`src/rtl/flash_hps_bridge.sv`:
```
// Avalon-MM register bank turning HPS writes into timed change/schedule request pulses for the FLASH wrapper.
// Read latency 1; no backpressure: writes to a busy channel are discarded and flagged in STATUS.dropped.
module flash_hps_bridge #(
  parameter int REQ_HOLD  = 4,
  parameter int GUARD     = 8,
  parameter int SCHED_LAT = 16
) (
  input  logic        clk,
  input  logic        rst,
  input  logic [2:0]  avs_address,
  input  logic        avs_read,
  input  logic        avs_write,
  input  logic [31:0] avs_writedata,
  output logic [31:0] avs_readdata,
  output logic        irq,
  output logic [47:0] hps_change_data,
  output logic        hps_change_req,
  output logic        hps_sched_req,
  input  logic [15:0] hps_next_process,
  input  logic        hps_tick_irq
);

  localparam logic [7:0] HOLD_M1  = 8'(REQ_HOLD - 1);
  localparam logic [7:0] GUARD_M1 = 8'(GUARD - 1);
  localparam logic [7:0] LAT_M1   = 8'(SCHED_LAT - 1);

  typedef enum logic [1:0] {C_IDLE, C_HOLD, C_GUARD} chg_st_t;
  typedef enum logic [1:0] {S_IDLE, S_HOLD, S_WAIT} sch_st_t;

  chg_st_t     r_chg_st, w_chg_nxt;
  sch_st_t     r_sch_st, w_sch_nxt;
  logic [7:0]  r_chg_cnt, w_chg_cnt_nxt;
  logic [7:0]  r_sch_cnt, w_sch_cnt_nxt;
  logic [7:0]  r_type, r_pri;
  logic [15:0] r_pid, r_state;
  logic [15:0] r_next;
  logic        r_next_vld;
  logic        r_tick_q;
  logic [31:0] r_ticks;
  logic        r_pend, r_ovr, r_drop, r_irq_en, r_irq;

  logic        w_wr_a, w_wr_b, w_wr_s, w_wr_ack, w_wr_ctrl, w_rd_next;
  logic        w_chg_busy, w_sch_busy, w_capture, w_tick_edge, w_drop_set;
  logic [31:0] w_rdata;

  assign w_wr_a    = avs_write && (avs_address == 3'd0);
  assign w_wr_b    = avs_write && (avs_address == 3'd1);
  assign w_wr_s    = avs_write && (avs_address == 3'd2);
  assign w_wr_ack  = avs_write && (avs_address == 3'd5);
  assign w_wr_ctrl = avs_write && (avs_address == 3'd7);
  assign w_rd_next = avs_read  && (avs_address == 3'd3);

  assign w_chg_busy  = (r_chg_st != C_IDLE);
  assign w_sch_busy  = (r_sch_st != S_IDLE);
  assign w_tick_edge = !r_tick_q && hps_tick_irq;
  assign w_drop_set  = ((w_wr_a || w_wr_b) && w_chg_busy) || (w_wr_s && w_sch_busy);

  assign hps_change_data = {r_state, r_pri, r_pid, r_type};
  assign hps_change_req  = (r_chg_st == C_HOLD);
  assign hps_sched_req   = (r_sch_st == S_HOLD);
  assign irq             = r_irq;

  always_comb begin
    w_chg_nxt     = r_chg_st;
    w_chg_cnt_nxt = r_chg_cnt;
    case (r_chg_st)
      C_IDLE: begin
        if (w_wr_b) begin
          w_chg_nxt     = C_HOLD;
          w_chg_cnt_nxt = HOLD_M1;
        end
      end
      C_HOLD: begin
        if (r_chg_cnt == 8'd0) begin
          // A zero-length guard skips straight back to IDLE
          if (GUARD == 0) begin
            w_chg_nxt = C_IDLE;
          end else begin
            w_chg_nxt     = C_GUARD;
            w_chg_cnt_nxt = GUARD_M1;
          end
        end else begin
          w_chg_cnt_nxt = r_chg_cnt - 8'd1;
        end
      end
      C_GUARD: begin
        if (r_chg_cnt == 8'd0) w_chg_nxt = C_IDLE;
        else                   w_chg_cnt_nxt = r_chg_cnt - 8'd1;
      end
      default: w_chg_nxt = C_IDLE;
    endcase
  end

  always_comb begin
    w_sch_nxt     = r_sch_st;
    w_sch_cnt_nxt = r_sch_cnt;
    w_capture     = 1'b0;
    case (r_sch_st)
      S_IDLE: begin
        if (w_wr_s) begin
          w_sch_nxt     = S_HOLD;
          w_sch_cnt_nxt = HOLD_M1;
        end
      end
      S_HOLD: begin
        if (r_sch_cnt == 8'd0) begin
          w_sch_nxt     = S_WAIT;
          w_sch_cnt_nxt = LAT_M1;
        end else begin
          w_sch_cnt_nxt = r_sch_cnt - 8'd1;
        end
      end
      S_WAIT: begin
        if (r_sch_cnt == 8'd0) begin
          w_sch_nxt = S_IDLE;
          w_capture = 1'b1;
        end else begin
          w_sch_cnt_nxt = r_sch_cnt - 8'd1;
        end
      end
      default: w_sch_nxt = S_IDLE;
    endcase
  end

  always_comb begin
    w_rdata = 32'd0;
    case (avs_address)
      3'd3:    w_rdata = {15'd0, r_next_vld, r_next};
      3'd4:    w_rdata = {27'd0, r_drop, r_ovr, r_pend, w_sch_busy, w_chg_busy};
      3'd6:    w_rdata = r_ticks;
      3'd7:    w_rdata = {31'd0, r_irq_en};
      default: w_rdata = 32'd0;
    endcase
  end

  always_ff @(posedge clk) begin
    if (rst) begin
      r_chg_st     <= C_IDLE;
      r_chg_cnt    <= 8'd0;
      r_sch_st     <= S_IDLE;
      r_sch_cnt    <= 8'd0;
      r_type       <= 8'd0;
      r_pri        <= 8'd0;
      r_pid        <= 16'd0;
      r_state      <= 16'd0;
      r_next       <= 16'd0;
      r_next_vld   <= 1'b0;
      r_tick_q     <= 1'b0;
      r_ticks      <= 32'd0;
      r_pend       <= 1'b0;
      r_ovr        <= 1'b0;
      r_drop       <= 1'b0;
      r_irq_en     <= 1'b0;
      r_irq        <= 1'b0;
      avs_readdata <= 32'd0;
    end else begin
      r_chg_st  <= w_chg_nxt;
      r_chg_cnt <= w_chg_cnt_nxt;
      r_sch_st  <= w_sch_nxt;
      r_sch_cnt <= w_sch_cnt_nxt;

      // Staging only moves while the change channel is idle
      if (w_wr_a && !w_chg_busy) begin
        r_type <= avs_writedata[7:0];
        r_pid  <= avs_writedata[23:8];
        r_pri  <= avs_writedata[31:24];
      end
      if (w_wr_b && !w_chg_busy) r_state <= avs_writedata[15:0];

      if (w_capture) begin
        r_next     <= hps_next_process;
        r_next_vld <= 1'b1;
      end else if (w_rd_next) begin
        r_next_vld <= 1'b0;
      end

      r_tick_q <= hps_tick_irq;
      if (w_tick_edge) r_ticks <= r_ticks + 32'd1;

      // A tick edge outranks a same-cycle acknowledge
      if (w_tick_edge)                       r_pend <= 1'b1;
      else if (w_wr_ack && avs_writedata[2]) r_pend <= 1'b0;

      if (w_tick_edge && r_pend)             r_ovr <= 1'b1;
      else if (w_wr_ack && avs_writedata[3]) r_ovr <= 1'b0;

      if (w_drop_set)                        r_drop <= 1'b1;
      else if (w_wr_ack && avs_writedata[4]) r_drop <= 1'b0;

      if (w_wr_ctrl) r_irq_en <= avs_writedata[0];
      r_irq <= r_pend && r_irq_en;

      if (avs_read) avs_readdata <= w_rdata;
    end
  end

endmodule
```
`config.mk`:
```
export PLATFORM = ihp-sg13g2
export DESIGN_NAME = flash_hps_bridge
export DESIGN_NICKNAME = d
export VERILOG_FILES = /design/src/rtl/flash_hps_bridge.sv
export SDC_FILE = /design/constraint.sdc
export NUM_CORES = 1
export LEC_CHECK = 0
export BUFFER_PORTS_ARGS = -buffer_cell sg13g2_buf_4
export CORE_MARGIN = 24
export CORE_UTILIZATION = 35
export CTS_CLUSTER_DIAMETER = 120
export CTS_CLUSTER_SIZE = 5
export DETAILED_ROUTE_END_ITERATION = 10
export GPL_TIMING_DRIVEN = 0
export PLACE_DENSITY = 0.61
export SYNTH_ARGS = -nofsm -noshare
export SYNTH_HDL_FRONTEND = slang
export SYNTH_SLANG_ARGS = --single-unit
```
`constraint.sdc`:
```
create_clock -name clk -period 1.6 [get_ports clk]
set_input_delay 0.48 -clock clk [delete_from_list [all_inputs] [get_ports clk]]
set_output_delay 0.48 -clock clk [all_outputs]
set_load 0.02 [all_outputs]
```
==> results of run 1 <==
## repair_timing
item,in CTS,in global routing
endpoints found under the hold margin,0,0
endpoints found under the setup margin,37,42
gates resized for setup,7,15
pin swaps,2,6
setup buffers,1,12
## through the flow
| stage | setup TNS, ns | cell area [µm²] | instances | hold slack, ns | util [%] |
|---|---|---|---|---|---|
| after floorplan | 0 | 14500 | 961 | 0.258 | - |
| after global placement | -14.40 | 16500 | 1097 | 0.272 | 43.8 |
| after detailed placement | -30.04 | 16800 | 1140 | 0.275 | 44.6 |
| after CTS | 0 | 18400 | 1195 | 0.248 | 48.8 |
| after global routing | 0 | 18500 | 1206 | 0.200 | 49.1 |
| final | 0 | 18500 | 1206 | 0.264 | 49.1 |
## per-layer routing
layer   routed length [µm]  vias to the layer above  part of all wire, %
Metal5                   0                        -                    0
Metal4                 385                        0                  1.2
Metal3               14400                       79                   45
Metal2               17500                     3023                   54
Metal1                   -                     3519                    -
## area by class of cell
cell class                 count  area (µm²)
fill                        2211       19200
sequential                   155        7590
multi-input combinational    565        5220
timing repair buffer         192        2420
clock buffer                  49        1500
tie                          155        1120
buffer                        66         513
inverter                      19         105
clock inverter                 5        27.2
## logic make-up after synthesis
kind of cell	share of synthesized area, %
other cells	0.0541
compound gates	14.2
xor+xnor	2.82
buf+inv	4.64
flops	56.7
mux	0.271
simple gates	21.4
## power groups by stage
stage / logic, mW / clock network (mW) / registers [mW]
after CTS: 0.532 / 4.35 / 5.37
after global placement: 0.493 / 0 / 5.41
after global routing: 0.609 / 4.55 / 5.37
after floorplan: 0.271 / 0 / 5.42
after detailed placement: 0.527 / 0 / 5.41
final: 0.545 / 4.32 / 5.37
## registers in the layout, summed over array words and instances (netlist names), 2 cells and up
register	cells
r_next	16
r_chg_st	2
r_ticks	32
r_type	8
r_pri	8
r_sch_st	2
r_state	16
r_chg_cnt	8
avs_readdata	32
r_sch_cnt	8
r_pid	16
## worst paths after layout
path,cells after the start,to
worst max-delay path,10,r_type[0]$_SDFFE_PP0P_
worst min-delay path,2,r_tick_q$_SDFF_PP0_
worst max register to register,7,r_ticks[31]$_SDFFE_PP0P_
worst min register to register,1,r_sch_cnt[7]$_SDFFE_PP0P_
## placed cells by master, fill, tap and decap left out, types with 16 or more instances in the layout
cell type and count:
nand2b_1 21, nor2_1 69, buf_8 34, dfrbpq_1 155
a22oi_1 35, buf_1 98, buf_16 16, inv_1 23
o21ai_1 43, nand4_1 16, a21oi_1 110, nand2_1 145
tiehi 155, buf_4 139, buf_2 20
## worst max-delay path, stage by stage
cell and delay [ns]:
buf_4 0.06, buf_1 0.09, buf_1 0.15, or2_1 0.17
nor4_2 0.14, buf_2 0.14, buf_1 0.12, buf_1 0.20
nand2_1 0.12, a21oi_1 0.09
==> impl_results.html, run 1 <==
<table>
<tr><th>Metric</th><th>Value</th></tr>
<tr><th colspan="2">STA</th></tr>
<tr><td>Final critical-path required period</td><td>1.51 ns</td></tr>
<tr><td>Unrepaired setup endpoints after global routing</td><td>no</td></tr>
<tr><td>Actual transition at the worst max-transition pin</td><td>0.379 ns</td></tr>
<tr><td>Setup-failing EPs final</td><td>0</td></tr>
<tr><td>Top achievable clock speed</td><td>662 MHz</td></tr>
<tr><td>Tightest slew margin relative to the limit</td><td>84.9%</td></tr>
<tr><td>Final clock skew</td><td>0.0207 ns</td></tr>
<tr><td>Final critical-path share of the clock period</td><td>94.4%</td></tr>
<tr><td>Smallest setup slack after layout</td><td>0.0891 ns</td></tr>
<tr><td>Final number of hold-violating endpoints</td><td>0</td></tr>
<tr><td>Pins over their fanout limit</td><td>1</td></tr>
<tr><td>Final number of max-transition violations</td><td>0</td></tr>
<tr><th colspan="2">Worst setup path</th></tr>
<tr><td>Setup slack of the worst register-to-register path</td><td>0.15 ns</td></tr>
<tr><td>Critical path capture point type</td><td>register</td></tr>
<tr><td>CP Launch Type</td><td>input port</td></tr>
<tr><td>Worst path arrival time</td><td>1.75 ns</td></tr>
<tr><td>Launching instance or port of the critical path</td><td>avs_address[0]</td></tr>
<tr><td>Data required time at the worst endpoint</td><td>1.84 ns</td></tr>
<tr><td>Setup CP Type</td><td>input port to register</td></tr>
<tr><td>Worst flop-to-flop path startpoint</td><td>r_ticks[11]$_SDFFE_PP0P_</td></tr>
<tr><td>Highest fanout seen on the critical path</td><td>8</td></tr>
<tr><th colspan="2">Global routing</th></tr>
<tr><td>Busiest layer in global routing</td><td>Metal2</td></tr>
<tr><td>GR Metal2 Demand/Resource</td><td>17.9%</td></tr>
<tr><td>Antenna violations before repair</td><td>0</td></tr>
<tr><td>Congestion Overflow GR</td><td>0</td></tr>
<tr><td>First-pass GRT wire length</td><td>47.9 mm</td></tr>
<tr><td>Metal3 GRT Util</td><td>11.4%</td></tr>
<tr><td>Pin count of the biggest net entering global routing</td><td>17</td></tr>
<tr><td>Global-route usage over all layers</td><td>7.17%</td></tr>
<tr><td>Metal4 usage in global routing</td><td>0%</td></tr>
<tr><td>Via count of the first global-routing pass</td><td>6707</td></tr>
<tr><th colspan="2">Power and ir drop</th></tr>
<tr><td>Maximum vdd ir drop</td><td>16700 µV</td></tr>
<tr><td>Share of total power in sequential cells</td><td>52.5%</td></tr>
<tr><td>Leakage</td><td>1300 nW</td></tr>
<tr><td>Power per standard cell area</td><td>553 mW/mm²</td></tr>
<tr><td>Combinational fraction of design power</td><td>5.3%</td></tr>
<tr><td>Int Pwr</td><td>8.53 mW</td></tr>
<tr><td>Power share of the clock group</td><td>42.2%</td></tr>
<tr><td>Switch Pwr</td><td>1.70 mW</td></tr>
<tr><td>Power consumption</td><td>10.2 mW</td></tr>
<tr><td>Switching Share</td><td>16.6%</td></tr>
<tr><th colspan="2">Floorplanning</th></tr>
<tr><td>Num ports</td><td>139</td></tr>
<tr><td>Height of the chip</td><td>244 µm</td></tr>
<tr><td>Core Area</td><td>0.0377 mm²</td></tr>
<tr><td>Width of the chip</td><td>244 µm</td></tr>
<tr><td>Die Footprint</td><td>0.0594 mm²</td></tr>
<tr><td>Standard-cell rows</td><td>51</td></tr>
<tr><td>Starting density of the core</td><td>35.6%</td></tr>
<tr><td>Num tapcells</td><td>0</td></tr>
<tr><th colspan="2">Clock network</th></tr>
<tr><td>Total CTS buffers</td><td>49</td></tr>
<tr><td>Number of sinks on the clock net</td><td>155</td></tr>
<tr><td>Hold_buf cts</td><td>0</td></tr>
<tr><td>Clock latency of the later-clocked register in the worst-skew pair</td><td>0.38 ns</td></tr>
<tr><td>Depth of the CTS H-tree</td><td>5</td></tr>
<tr><td>Number of buffers between clock root and the deepest sink</td><td>3</td></tr>
<tr><td>TritonCTS clock tree</td><td>done</td></tr>
<tr><td>Clk Tree Root Cell</td><td>buf_8</td></tr>
<tr><td>Clock edge transition at the registers on the reported setup and hold paths</td><td>0.03 ns</td></tr>
<tr><th colspan="2">Placement</th></tr>
<tr><td>DP Wirelength</td><td>25.7 mm</td></tr>
<tr><td>Setup slack after placement</td><td>-0.541 ns</td></tr>
<tr><td>Number of port buffers</td><td>136</td></tr>
<tr><td>Global placer's final weighted congestion</td><td>0.543</td></tr>
<tr><th colspan="2">Finish</th></tr>
<tr><td>Final-stage net count</td><td>1259</td></tr>
<tr><td>Antenna diode count</td><td>0</td></tr>
<tr><td>Area growth from synthesis to layout</td><td>38.1%</td></tr>
<tr><td>Share of final-layout standard cells stronger than drive strength 1</td><td>18.0%</td></tr>
<tr><th colspan="2">Worst hold path</th></tr>
<tr><td>HP Class</td><td>input port to register</td></tr>
<tr><td>Min-delay src</td><td>hps_tick_irq</td></tr>
<tr><th colspan="2">Job</th></tr>
<tr><td>Max-cap check violation count</td><td>0</td></tr>
<tr><th colspan="2">Logic synthesis</th></tr>
<tr><td>Synthesis-stage register bit count</td><td>155</td></tr>
<tr><td>Post-Syn Instances</td><td>807</td></tr>
<tr><td>Average footprint of a synthesized cell</td><td>16.6 µm²</td></tr>
<tr><td>Post-synthesis instance area</td><td>0.0134 mm²</td></tr>
<tr><td>Number of distinct library cell variants in the gate-level netlist after synthesis</td><td>32</td></tr>
<tr><td>Most common cell in the synthesized netlist</td><td>dfrbpq_1</td></tr>
<tr><td>Yosys synthesis warning count</td><td>1</td></tr>
<tr><td>Share of Yosys cell area claimed by the top area cell type</td><td>56.7%</td></tr>
<tr><td>Top area cells in the synthesized netlist</td><td>dfrbpq_1, nand2_1, a21oi_1</td></tr>
<tr><td>Seq/Total Area, Yosys</td><td>56.7%</td></tr>
<tr><td>Cell type with the highest aggregate area in the netlist</td><td>dfrbpq_1</td></tr>
<tr><td>Commonest cells in the netlist</td><td>dfrbpq_1, nand2_1, a21oi_1</td></tr>
<tr><td>Leading register cell type out of synthesis</td><td>dfrbpq_1</td></tr>
<tr><th colspan="2">Detailed routing</th></tr>
<tr><td>Total via count after detailed routing</td><td>6621</td></tr>
<tr><td>Initial DRC Count</td><td>244</td></tr>
<tr><td>Router iterations before antenna repair</td><td>4</td></tr>
<tr><td>Final wirelength</td><td>32.3 mm</td></tr>
<tr><td>Remaining number of nets flagged by the antenna check after routing</td><td>0</td></tr>
<tr><td>Average wire length per cell after detail routing</td><td>26.8 µm</td></tr>
<tr><td>Number of vias per cell after detailed routing</td><td>5.49</td></tr>
<tr><td>Total DRC errors in the routed layout</td><td>0</td></tr>
<tr><th colspan="2">Outcome</th></tr>
<tr><td>Status</td><td>finished, violations left</td></tr>
<tr><td>Failing checks</td><td>fanout limit</td></tr>
</table>
No activity file was read; power rests on OpenSTA's default activity.
==> run 2: changes to the inputs <==
==> constraint.sdc (replaced) <==
create_clock -name clk -period 1.6 [get_ports clk]
set_input_delay 0.08 -clock clk [delete_from_list [all_inputs] [get_ports clk]]
set_output_delay 0.08 -clock clk [all_outputs]
set_load 0.02 [all_outputs]
==> run 2 against run 1 <==
Compared with the run above:
- the flow still finishes with violations (fanout limit)
- non-clock buffer count increased by 45
- critical path depth increased by 2
- clock skew decreased by 0.012 ns
- fmax increased by 1.6%
- wire length increased by 2.3%
- count of clock-buffer cells in the layout unchanged
- sequential power about the same
- total power increased by 0.69%
- via count increased by 2.9%
- setup slack improved by 0.024 ns
- first-iteration DRC count increased by 27%
- die area unchanged
- highest routed layer unchanged
==> impl_results.html, run 2 (synthesized netlist as in run 1, its figures left out) <==
<table>
<tr><th>Metric</th><th>Value</th></tr>
<tr><th colspan="2">Detailed routing</th></tr>
<tr><td>Initial DRC Count</td><td>311</td></tr>
<tr><td>Total DRC errors in the routed layout</td><td>0</td></tr>
<tr><td>Number of vias per cell after detailed routing</td><td>5.45</td></tr>
<tr><td>Final wirelength</td><td>33.1 mm</td></tr>
<tr><td>Remaining number of nets flagged by the antenna check after routing</td><td>0</td></tr>
<tr><td>Router iterations before antenna repair</td><td>4</td></tr>
<tr><td>Average wire length per cell after detail routing</td><td>26.4 µm</td></tr>
<tr><td>Total via count after detailed routing</td><td>6813</td></tr>
<tr><th colspan="2">Placement</th></tr>
<tr><td>DP Wirelength</td><td>25.7 mm</td></tr>
<tr><td>Global placer's final weighted congestion</td><td>0.543</td></tr>
<tr><td>Number of port buffers</td><td>136</td></tr>
<tr><td>Setup slack after placement</td><td>-0.141 ns</td></tr>
<tr><th colspan="2">Clock network</th></tr>
<tr><td>Number of buffers between clock root and the deepest sink</td><td>3</td></tr>
<tr><td>Depth of the CTS H-tree</td><td>5</td></tr>
<tr><td>Clock edge transition at the registers on the reported setup and hold paths</td><td>0.03 ns</td></tr>
<tr><td>Clk Tree Root Cell</td><td>buf_8</td></tr>
<tr><td>Total CTS buffers</td><td>49</td></tr>
<tr><td>TritonCTS clock tree</td><td>done</td></tr>
<tr><td>Number of sinks on the clock net</td><td>155</td></tr>
<tr><td>Clock latency of the later-clocked register in the worst-skew pair</td><td>0.38 ns</td></tr>
<tr><th colspan="2">Finish</th></tr>
<tr><td>Final-stage net count</td><td>1304</td></tr>
<tr><td>Registers with the highest flip-flop counts</td><td>avs_readdata: 32 flops, r_ticks: 32 flops</td></tr>
<tr><td>Final core utilization</td><td>51.1%</td></tr>
<tr><td>Share of final-layout standard cells stronger than drive strength 1</td><td>16.2%</td></tr>
<tr><td>Most used cells in the layout excluding fill and tap cells</td><td>dfrbpq_1, tiehi, nand2_1</td></tr>
<tr><td>Count of fill cells added during filler insertion</td><td>2136</td></tr>
<tr><td>Antenna diode count</td><td>0</td></tr>
<tr><td>Area growth from synthesis to layout</td><td>43.5%</td></tr>
<tr><th colspan="2">Power and ir drop</th></tr>
<tr><td>Power share of the clock group</td><td>41.9%</td></tr>
<tr><td>Share of total power in sequential cells</td><td>52.1%</td></tr>
<tr><td>Power consumption</td><td>10.3 mW</td></tr>
<tr><td>Switching Share</td><td>16.7%</td></tr>
<tr><td>Combinational fraction of design power</td><td>6.0%</td></tr>
<tr><td>Leakage</td><td>1280 nW</td></tr>
<tr><td>Maximum vdd ir drop</td><td>14600 µV</td></tr>
<tr><td>Switch Pwr</td><td>1.72 mW</td></tr>
<tr><td>Int Pwr</td><td>8.58 mW</td></tr>
<tr><td>Power per standard cell area</td><td>535 mW/mm²</td></tr>
<tr><th colspan="2">Worst hold path</th></tr>
<tr><td>Worst hold path depth</td><td>4</td></tr>
<tr><td>Min-delay src</td><td>avs_read</td></tr>
<tr><td>HP Class</td><td>input port to register</td></tr>
<tr><td>End point of the most critical hold path</td><td>avs_readdata[0]$_SDFFE_PP0P_</td></tr>
<tr><th colspan="2">STA</th></tr>
<tr><td>Actual transition at the worst max-transition pin</td><td>0.371 ns</td></tr>
<tr><td>Total negative setup slack</td><td>0 ns</td></tr>
<tr><td>Pins over their fanout limit</td><td>1</td></tr>
<tr><td>Final number of max-transition violations</td><td>0</td></tr>
<tr><td>Unrepaired setup endpoints after global routing</td><td>no</td></tr>
<tr><td>Tightest slew margin relative to the limit</td><td>85.2%</td></tr>
<tr><td>Top achievable clock speed</td><td>672 MHz</td></tr>
<tr><td>Final clock skew</td><td>0.00916 ns</td></tr>
<tr><td>Final critical-path required period</td><td>1.49 ns</td></tr>
<tr><td>Smallest setup slack after layout</td><td>0.113 ns</td></tr>
<tr><td>Final number of hold-violating endpoints</td><td>0</td></tr>
<tr><td>Final critical-path share of the clock period</td><td>93.0%</td></tr>
<tr><td>Worst hold slack</td><td>0.0353 ns</td></tr>
<tr><td>Setup-failing EPs final</td><td>0</td></tr>
<tr><th colspan="2">Worst setup path</th></tr>
<tr><td>Crit Reg-Reg Endpoint</td><td>r_next[10]$_SDFFE_PP0P_</td></tr>
<tr><td>CP Launch Type</td><td>input port</td></tr>
<tr><td>Highest fanout seen on the critical path</td><td>8</td></tr>
<tr><td>R2r worst-path depth</td><td>9</td></tr>
<tr><td>Launching instance or port of the critical path</td><td>hps_tick_irq</td></tr>
<tr><td>Setup slack of the worst register-to-register path</td><td>0.13 ns</td></tr>
<tr><td>Setup CP Type</td><td>input port to register</td></tr>
<tr><td>Critical path capture point type</td><td>register</td></tr>
<tr><td>Data required time at the worst endpoint</td><td>1.84 ns</td></tr>
<tr><td>Worst path arrival time</td><td>1.72 ns</td></tr>
<tr><td>Worst flop-to-flop path startpoint</td><td>r_sch_cnt[0]$_SDFFE_PP0P_</td></tr>
<tr><th colspan="2">Outcome</th></tr>
<tr><td>Failing checks</td><td>fanout limit</td></tr>
<tr><td>Status</td><td>finished, violations left</td></tr>
<tr><th colspan="2">Floorplanning</th></tr>
<tr><td>Starting density of the core</td><td>35.6%</td></tr>
<tr><td>Height of the chip</td><td>244 µm</td></tr>
<tr><td>Standard-cell rows</td><td>51</td></tr>
<tr><td>Core Area</td><td>0.0377 mm²</td></tr>
<tr><td>Die Footprint</td><td>0.0594 mm²</td></tr>
<tr><td>Num tapcells</td><td>0</td></tr>
<tr><td>Num ports</td><td>139</td></tr>
<tr><td>Width of the chip</td><td>244 µm</td></tr>
<tr><th colspan="2">Global routing</th></tr>
<tr><td>Antenna violations before repair</td><td>0</td></tr>
<tr><td>Global-route usage over all layers</td><td>7.36%</td></tr>
<tr><td>First-pass GRT wire length</td><td>49.4 mm</td></tr>
<tr><td>Congestion Overflow GR</td><td>0</td></tr>
<tr><td>Via count of the first global-routing pass</td><td>6950</td></tr>
<tr><td>Pin count of the biggest net entering global routing</td><td>17</td></tr>
<tr><th colspan="2">Job</th></tr>
<tr><td>Max-cap check violation count</td><td>0</td></tr>
</table>
-- run 2: changes by cell type in the layout (fill, tap and decap cells not counted) --
cell / change
dlygate4sd3_1: +49
buf_2: -9
buf_1: +7
buf_4: -2
nor2b_1: +2
nor2b_2: -2
inv_1: +1
inv_2: -1
-- run 2: worst max-delay path, stage by stage --
cell and delay (ns):
dlygate4sd3_1 0.35, buf_4 0.10, nor2b_1 0.10, buf_2 0.13, and4_1 0.18, buf_1 0.12
buf_2 0.11, buf_2 0.13, nand4_1 0.11, buf_2 0.12, or3_1 0.13, a21oi_1 0.07
-- run 2: layout make-up --
| type | count | area (µm²) | area share, % |
|---|---|---|---|
| Tie cell | 155 | 1120 | 5.85 |
| Clock buffer | 49 | 1500 | 7.82 |
| Clock inverter | 5 | 27.2 | 0.141 |
| Sequential cell | 155 | 7590 | 39.5 |
| Buffer | 67 | 519 | 2.70 |
| Multi-Input combinational cell | 565 | 5210 | 27.1 |
| Timing Repair Buffer | 236 | 3160 | 16.4 |
| Inverter | 19 | 103 | 0.538 |
-- run 2: power groups by stage --
stage	clock (mW)	sequential [mW]	combinational [mW]
floorplan	0	5.42	0.271
global placement	0	5.41	0.493
detailed placement	0	5.41	0.527
CTS	4.35	5.37	0.607
global route	4.54	5.37	0.683
finish	4.31	5.37	0.616
-- run 2: through the flow --
stage | instance area [µm²] | cells
after floorplan | 14500 | 961
after global placement | 16500 | 1097
after detailed placement | 16800 | 1140
after CTS | 19200 | 1243
after global routing | 19200 | 1251
final | 19200 | 1251
-- run 2: how the worst max path moves through the flow --
stage	to	slack, ns	cells past startpoint
after floorplan	r_ticks[31]$_SDFFE_PP0P_	0.29	7
after global placement	r_ticks[31]$_SDFFE_PP0P_	0.04	6
after detailed placement	r_state[1]$_SDFFE_PP0P_	-0.14	11
after CTS	r_ticks[31]$_SDFFE_PP0P_	0.0002	6
after global routing	r_next[8]$_SDFFE_PP0P_	0.004	8
final	r_ticks[13]$_SDFFE_PP0P_	0.11	12
-- run 2: metal layers --
| metal | track usage (%) | vias up | wire length, µm |
|---|---|---|---|
| Metal3 | 11.6 | 108 | 14600 |
| Metal5 | 0 | - | 0 |
| Metal2 | 18.6 | 3097 | 17900 |
| Metal4 | 0 | 0 | 560 |
| Metal1 | - | 3608 | - |
-- run 2: repair_timing --
action,4_1_cts,5_1_grt
endpoints found under the hold margin,68,0
pin swaps,1,4
setup endpoints to repair,2,22
hold buffers,49,0
setup buffers,0,8
resized for setup,1,6
